===== src/rtl/cla_pipe_adder.sv =====
// Pipelined carry-lookahead adder/subtractor: one BLOCK-bit lookahead group is resolved per
// register stage, with a single global advance for valid/ready flow control.
module cla_pipe_adder #(
    parameter int unsigned WIDTH = 16,
    parameter int unsigned BLOCK = 4
) (
    input  logic             CLK,
    input  logic             RST,
    input  logic             In_valid,
    output logic             In_ready,
    input  logic [WIDTH-1:0] A,
    input  logic [WIDTH-1:0] B,
    input  logic             C0,
    input  logic             Sub,
    output logic             Out_valid,
    input  logic             Out_ready,
    output logic [WIDTH-1:0] S,
    output logic             Carry,
    output logic             Ovf
);

    localparam int unsigned LAT = WIDTH / BLOCK;

    // Returns {carry into group MSB, group carry-out, group sum}; every carry is a flat
    // sum-of-products over g/p/cin, never a chain through the previous bit's carry.
    function automatic logic [BLOCK+1:0] cla_group(input logic [BLOCK-1:0] a,
                                                   input logic [BLOCK-1:0] b,
                                                   input logic             cin);
        logic [BLOCK-1:0] g;
        logic [BLOCK-1:0] p;
        logic [BLOCK-1:0] c;
        logic [BLOCK:1]   gen;
        logic             pp;
        logic             term;
        logic             cout;
        g    = a & b;
        p    = a ^ b;
        c    = '0;
        c[0] = cin;
        gen  = '0;
        pp   = 1'b1;
        for (int i = 0; i < int'(BLOCK); i++) begin
            for (int j = 0; j <= i; j++) begin
                term = g[j];
                for (int m = j + 1; m <= i; m++) begin
                    term = term & p[m];
                end
                gen[i+1] = gen[i+1] | term;
            end
            pp = pp & p[i];
            if (i < int'(BLOCK) - 1) begin
                c[i+1] = gen[i+1] | (pp & cin);
            end
        end
        cout = gen[BLOCK] | (pp & cin);
        return {c[BLOCK-1], cout, p ^ c};
    endfunction

    logic             adv;
    logic [WIDTH-1:0] b_cond;
    logic             c_cond;
    logic             ovf_q;

    logic [LAT-1:0]   v_pipe;
    logic [LAT-1:0]   c_pipe;
    logic [WIDTH-1:0] a_pipe [LAT];
    logic [WIDTH-1:0] b_pipe [LAT];
    logic [WIDTH-1:0] s_pipe [LAT];

    assign adv      = ~Out_valid | Out_ready;
    assign In_ready = adv;
    assign b_cond   = Sub ? ~B : B;
    assign c_cond   = Sub ? ~C0 : C0;

    for (genvar k = 0; k < LAT; k++) begin : g_stage
        logic             v_in;
        logic             c_in;
        logic [WIDTH-1:0] a_in;
        logic [WIDTH-1:0] b_in;
        logic [WIDTH-1:0] s_in;
        logic [WIDTH-1:0] s_d;
        logic [BLOCK+1:0] res;
        logic             v_q;
        logic             c_q;
        logic [WIDTH-1:0] a_q;
        logic [WIDTH-1:0] b_q;
        logic [WIDTH-1:0] s_q;

        if (k == 0) begin : g_head
            assign v_in = In_valid;
            assign c_in = c_cond;
            assign a_in = A;
            assign b_in = b_cond;
            assign s_in = '0;
        end else begin : g_body
            assign v_in = v_pipe[k-1];
            assign c_in = c_pipe[k-1];
            assign a_in = a_pipe[k-1];
            assign b_in = b_pipe[k-1];
            assign s_in = s_pipe[k-1];
        end

        assign res = cla_group(a_in[BLOCK*k +: BLOCK], b_in[BLOCK*k +: BLOCK], c_in);

        always_comb begin
            s_d                    = s_in;
            s_d[BLOCK*k +: BLOCK] = res[BLOCK-1:0];
        end

        always_ff @(posedge CLK or posedge RST) begin
            if (RST) begin
                v_q <= 1'b0;
                c_q <= 1'b0;
                a_q <= '0;
                b_q <= '0;
                s_q <= '0;
            end else if (adv) begin
                v_q <= v_in;
                c_q <= res[BLOCK];
                a_q <= a_in;
                b_q <= b_in;
                s_q <= s_d;
            end
        end

        assign v_pipe[k] = v_q;
        assign c_pipe[k] = c_q;
        assign a_pipe[k] = a_q;
        assign b_pipe[k] = b_q;
        assign s_pipe[k] = s_q;

        if (k == LAT - 1) begin : g_tail
            always_ff @(posedge CLK or posedge RST) begin
                if (RST) begin
                    ovf_q <= 1'b0;
                end else if (adv) begin
                    ovf_q <= res[BLOCK+1] ^ res[BLOCK];
                end
            end
        end
    end

    assign Out_valid = v_pipe[LAT-1];
    assign S         = s_pipe[LAT-1];
    assign Carry     = c_pipe[LAT-1];
    assign Ovf       = ovf_q;

endmodule


===== config.mk =====
export PLATFORM = ihp-sg13g2
export DESIGN_NAME = cla_pipe_adder
export DESIGN_NICKNAME = d
export VERILOG_FILES = /design/src/rtl/cla_pipe_adder.sv
export SDC_FILE = /design/constraint.sdc
export NUM_CORES = 1
export LEC_CHECK = 0
export ABC_AREA = 1
export BUFFER_PORTS_ARGS = -buffer_cell sg13g2_buf_2
export CORE_ASPECT_RATIO = 0.5
export CORE_MARGIN = 22
export CORE_UTILIZATION = 57
export DETAILED_ROUTE_END_ITERATION = 8
export PLACE_DENSITY_LB_ADDON = 0.1
export SLEW_MARGIN = 30
export SYNTH_ARGS = -nofsm -noshare
export SYNTH_HDL_FRONTEND = slang
export SYNTH_SLANG_ARGS = --single-unit
export TNS_END_PERCENT = 5

===== constraint.sdc =====
create_clock -name CLK -period 2.8 [get_ports CLK]
set_clock_uncertainty 0.2 [all_clocks]
set_input_delay 0.14 -clock CLK [delete_from_list [all_inputs] [get_ports CLK]]
set_output_delay 0.14 -clock CLK [all_outputs]
set_load 0.005 [all_outputs]

==> impl_metrics.py <==
metrics = {
    "routing": {
        "wl_microns": 12340,
        "wl_metal4_microns": 94,
        "top_layer_used": "Metal4",
        "antenna_left": 0,
        "drt_iter0_drc": 121,
        "vias": 3013,
        "drc": 0,
        "viasPerCell": 5.488,
        "wl_metal3_microns": 5257,
        "wl_per_cell_microns": 22.48,
        "dr.pass1.iters": 4,
        "metal2Wirelength_microns": 6989,
    },
    "placement": {
        "gp_congestion": 0.4950,
        "pre_cts_slack_ns": 1.169,
        "numPortBuffers": 57,
        "place_hpwl_microns": 9141,
    },
    "sta": {
        "rsz0062_at_grt": "no",
        "hold_slack_ns": 0.01248,
        "finalCritPeriodShare": 0.6094,
        "fin_crit_ns": 1.706,
        "tightestPinTransition_ns": 0.2509,
        "drv_fanout": 1,
        "slew_headroom": 0.8999,
        "hold_viol_final": 0,
        "fmax_mhz": 586.0,
        "fin_ws_ns": 1.094,
        "setup_viol": 0,
        "finalSetupTns_ns": 0,
        "drv_slew": 0,
    },
    "cts": {
        "root_buffer": "buf_8",
        "cts_setup_buffers": 0,
        "clock_sinks": 97,
        "ctsHtreeMaxLevel": 4,
        "clk_latency_ns": 0.29,
        "cts_buffers": 17,
        "cts_resized": 0,
        "cts_tree": "done",
        "cts_hold_buffers": 31,
        "clock_path_buffers": 2,
        "clkTransAtPathRegs_ns": 0.03,
    },
    "synth": {
        "syn_nets": 445,
        "netlist_instances": 407,
        "synth-simple-area-share": 0.1199,
        "ys_ff_latch": 97,
        "yosysSeqAreaShare": 0.6061,
        "synth_xor_area_frac": 0.06480,
        "synth_compound_area_frac": 0.08261,
        "synth_area_leaders": "dfrbpq_1 (61%), mux2_1 (8.1%), nand2_1 (6.1%)",
        "avgSynthCellArea_sq_um": 19.26,
        "syn_area_sq_um": 7840,
        "yosys.area.top_type_share": 0.6061,
        "yosys_warnings": 1,
        "synth_comb_area_leader": "simple AND/OR/NAND/NOR gates",
        "yosys-mux-area-fraction": 0.08100,
        "yosysUniqueCellTypes": 24,
        "yosys.area.top_type": "dfrbpq_1",
    },
    "pwr": {
        "power.leakage_nw": 295.0,
        "power_density_nw_per_um2": 538.8,
        "ir_drop_uv": 7771,
    },
    "finish": {
        "final_cell_mix": "dfrbpq_1 (97), nand2_1 (66), buf_2 (58)",
        "synthToLayoutAreaGrowth_pct": 24.99,
        "drive_above_1_share": 0.1457,
        "final_common_cell": "dfrbpq_1",
        "fin_nets": 574,
        "post-route-util": 0.7455,
        "diodes": 0,
    },
    "run_status": {
        "failed_checks": "max-fanout violations",
        "status": "finished, violations left",
    },
    "worst_setup_path": {
        "path_class": "in -> reg",
        "crit_arrival_ns": 1.68,
        "crit_family": "buffers and inverters",
        "max_stage_delay_ns": 0.37,
        "reg2reg_slack_ns": 1.17,
        "cp_num_buf_inv": 6,
        "cp_common_cell": "buf_1",
        "required_ns": 2.78,
        "end_kind": "register",
        "crit_fanout": 8,
        "cp_cell_sequence": "dlygate4sd3_1, buf_2, nor2b_1, buf_1, buf_1, buf_1, buf_1, mux2_1",
        "cp-start-kind": "input port",
        "slowest_stage": "dlygate4sd3_1",
    },
    "floorplanning": {
        "taps": 0,
        "row_count": 21,
        "ios": 58,
        "die_w_microns": 209.9,
        "initial_core_util": 0.5964,
        "dieHeight_microns": 126.9,
        "dieArea_sq_um": 26640,
        "core_sq_um": 13150,
    },
    "global_routing": {
        "grt_max_degree": 17,
        "grt_pass1_vias": 3280,
        "grt_overflow": 0,
        "grt_pass1_wl_microns": 19830,
        "antenna_found_initial": 0,
        "grt_use_total": 0.06496,
    },
    "flow_run": {
        "cap_violations": 0,
    },
    "min_path": {
        "hold_class": "in -> async",
    },
}
==> final cells by class <==
cell class,count,area [sq um]
sequential,97,4752
fill,522,3346
multi-input combinational,261,2731
timing repair buffer,129,1323
clock buffer,17,749.3
inverter,30,163.3
clock inverter,15,81.65
==> kinds of logic after synthesis <==
kind of cell | Yosys count
mux | 35
compound gates | 70
buf+inv | 49
flops | 97
simple gates | 121
xor+xnor | 35
==> registers in the layout, indices dropped and copies added (netlist names) <==
signal and cells:
g_stage.v_q 3, S 16, g_stage.b_q 24, g_stage.c_q 3, Out_valid 1, Ovf 1
g_stage.s_q 24, Carry 1, g_stage.a_q 24
==> path summary, 6_finish.rpt <==
check                          startpoint            endpoint  cells after the start
max in group asynchronous             RST      g_stage[2].v_q                      5
min                                   RST   g_stage[2].s_q[5]                      2
max reg2reg                     Out_valid  g_stage[2].a_q[13]                      6
max                             Out_ready  g_stage[2].a_q[13]                      8
min in group CLK                     A[0]   g_stage[0].s_q[0]                      6
min reg2reg                g_stage[2].v_q           Out_valid                      2
==> metal layers <==
| layer | GRT usage | up-vias |
|---|---|---|
| Metal4 | 0 | 0 |
| Metal5 | 0 | - |
| Metal1 | - | 1671 |
| Metal3 | 0.1040 | 14 |
| Metal2 | 0.1637 | 1328 |
==> Yosys cell counts (all sizes together) <==
master and count:
xnor2 22, a21o 1, mux2 35, or2 1, nand3b 2, nand2 69
nand2b 4, xor2 13, a21oi 26, nor2b 5, nand4 1, buf 19
dfrbpq 97, inv 30, o21ai 41, nand3 8, a22oi 2, nor2 31
==> power breakdown <==
part / internal [mW] / total [mW] / switching (mW)
sequential: 2.68 / 2.89 / 0.214
combinational: 0.564 / 1.10 / 0.533
clock: 0.870 / 1.29 / 0.417
total: 4.11 / 5.28 / 1.16
==> through the flow <==
stage / power [mW] / area [sq um] / instances
2_1_floorplan: 3.644 / 7840 / 407
3_3_place_gp: 3.919 / 8462 / 486
3_5_place_dp: 3.985 / 8462 / 486
4_1_cts: 5.318 / 9800 / 549
5_1_grt: 5.532 / 9800 / 549
6_report: 5.280 / 9800 / 549
No activity file was read; power rests on OpenSTA's default activity.
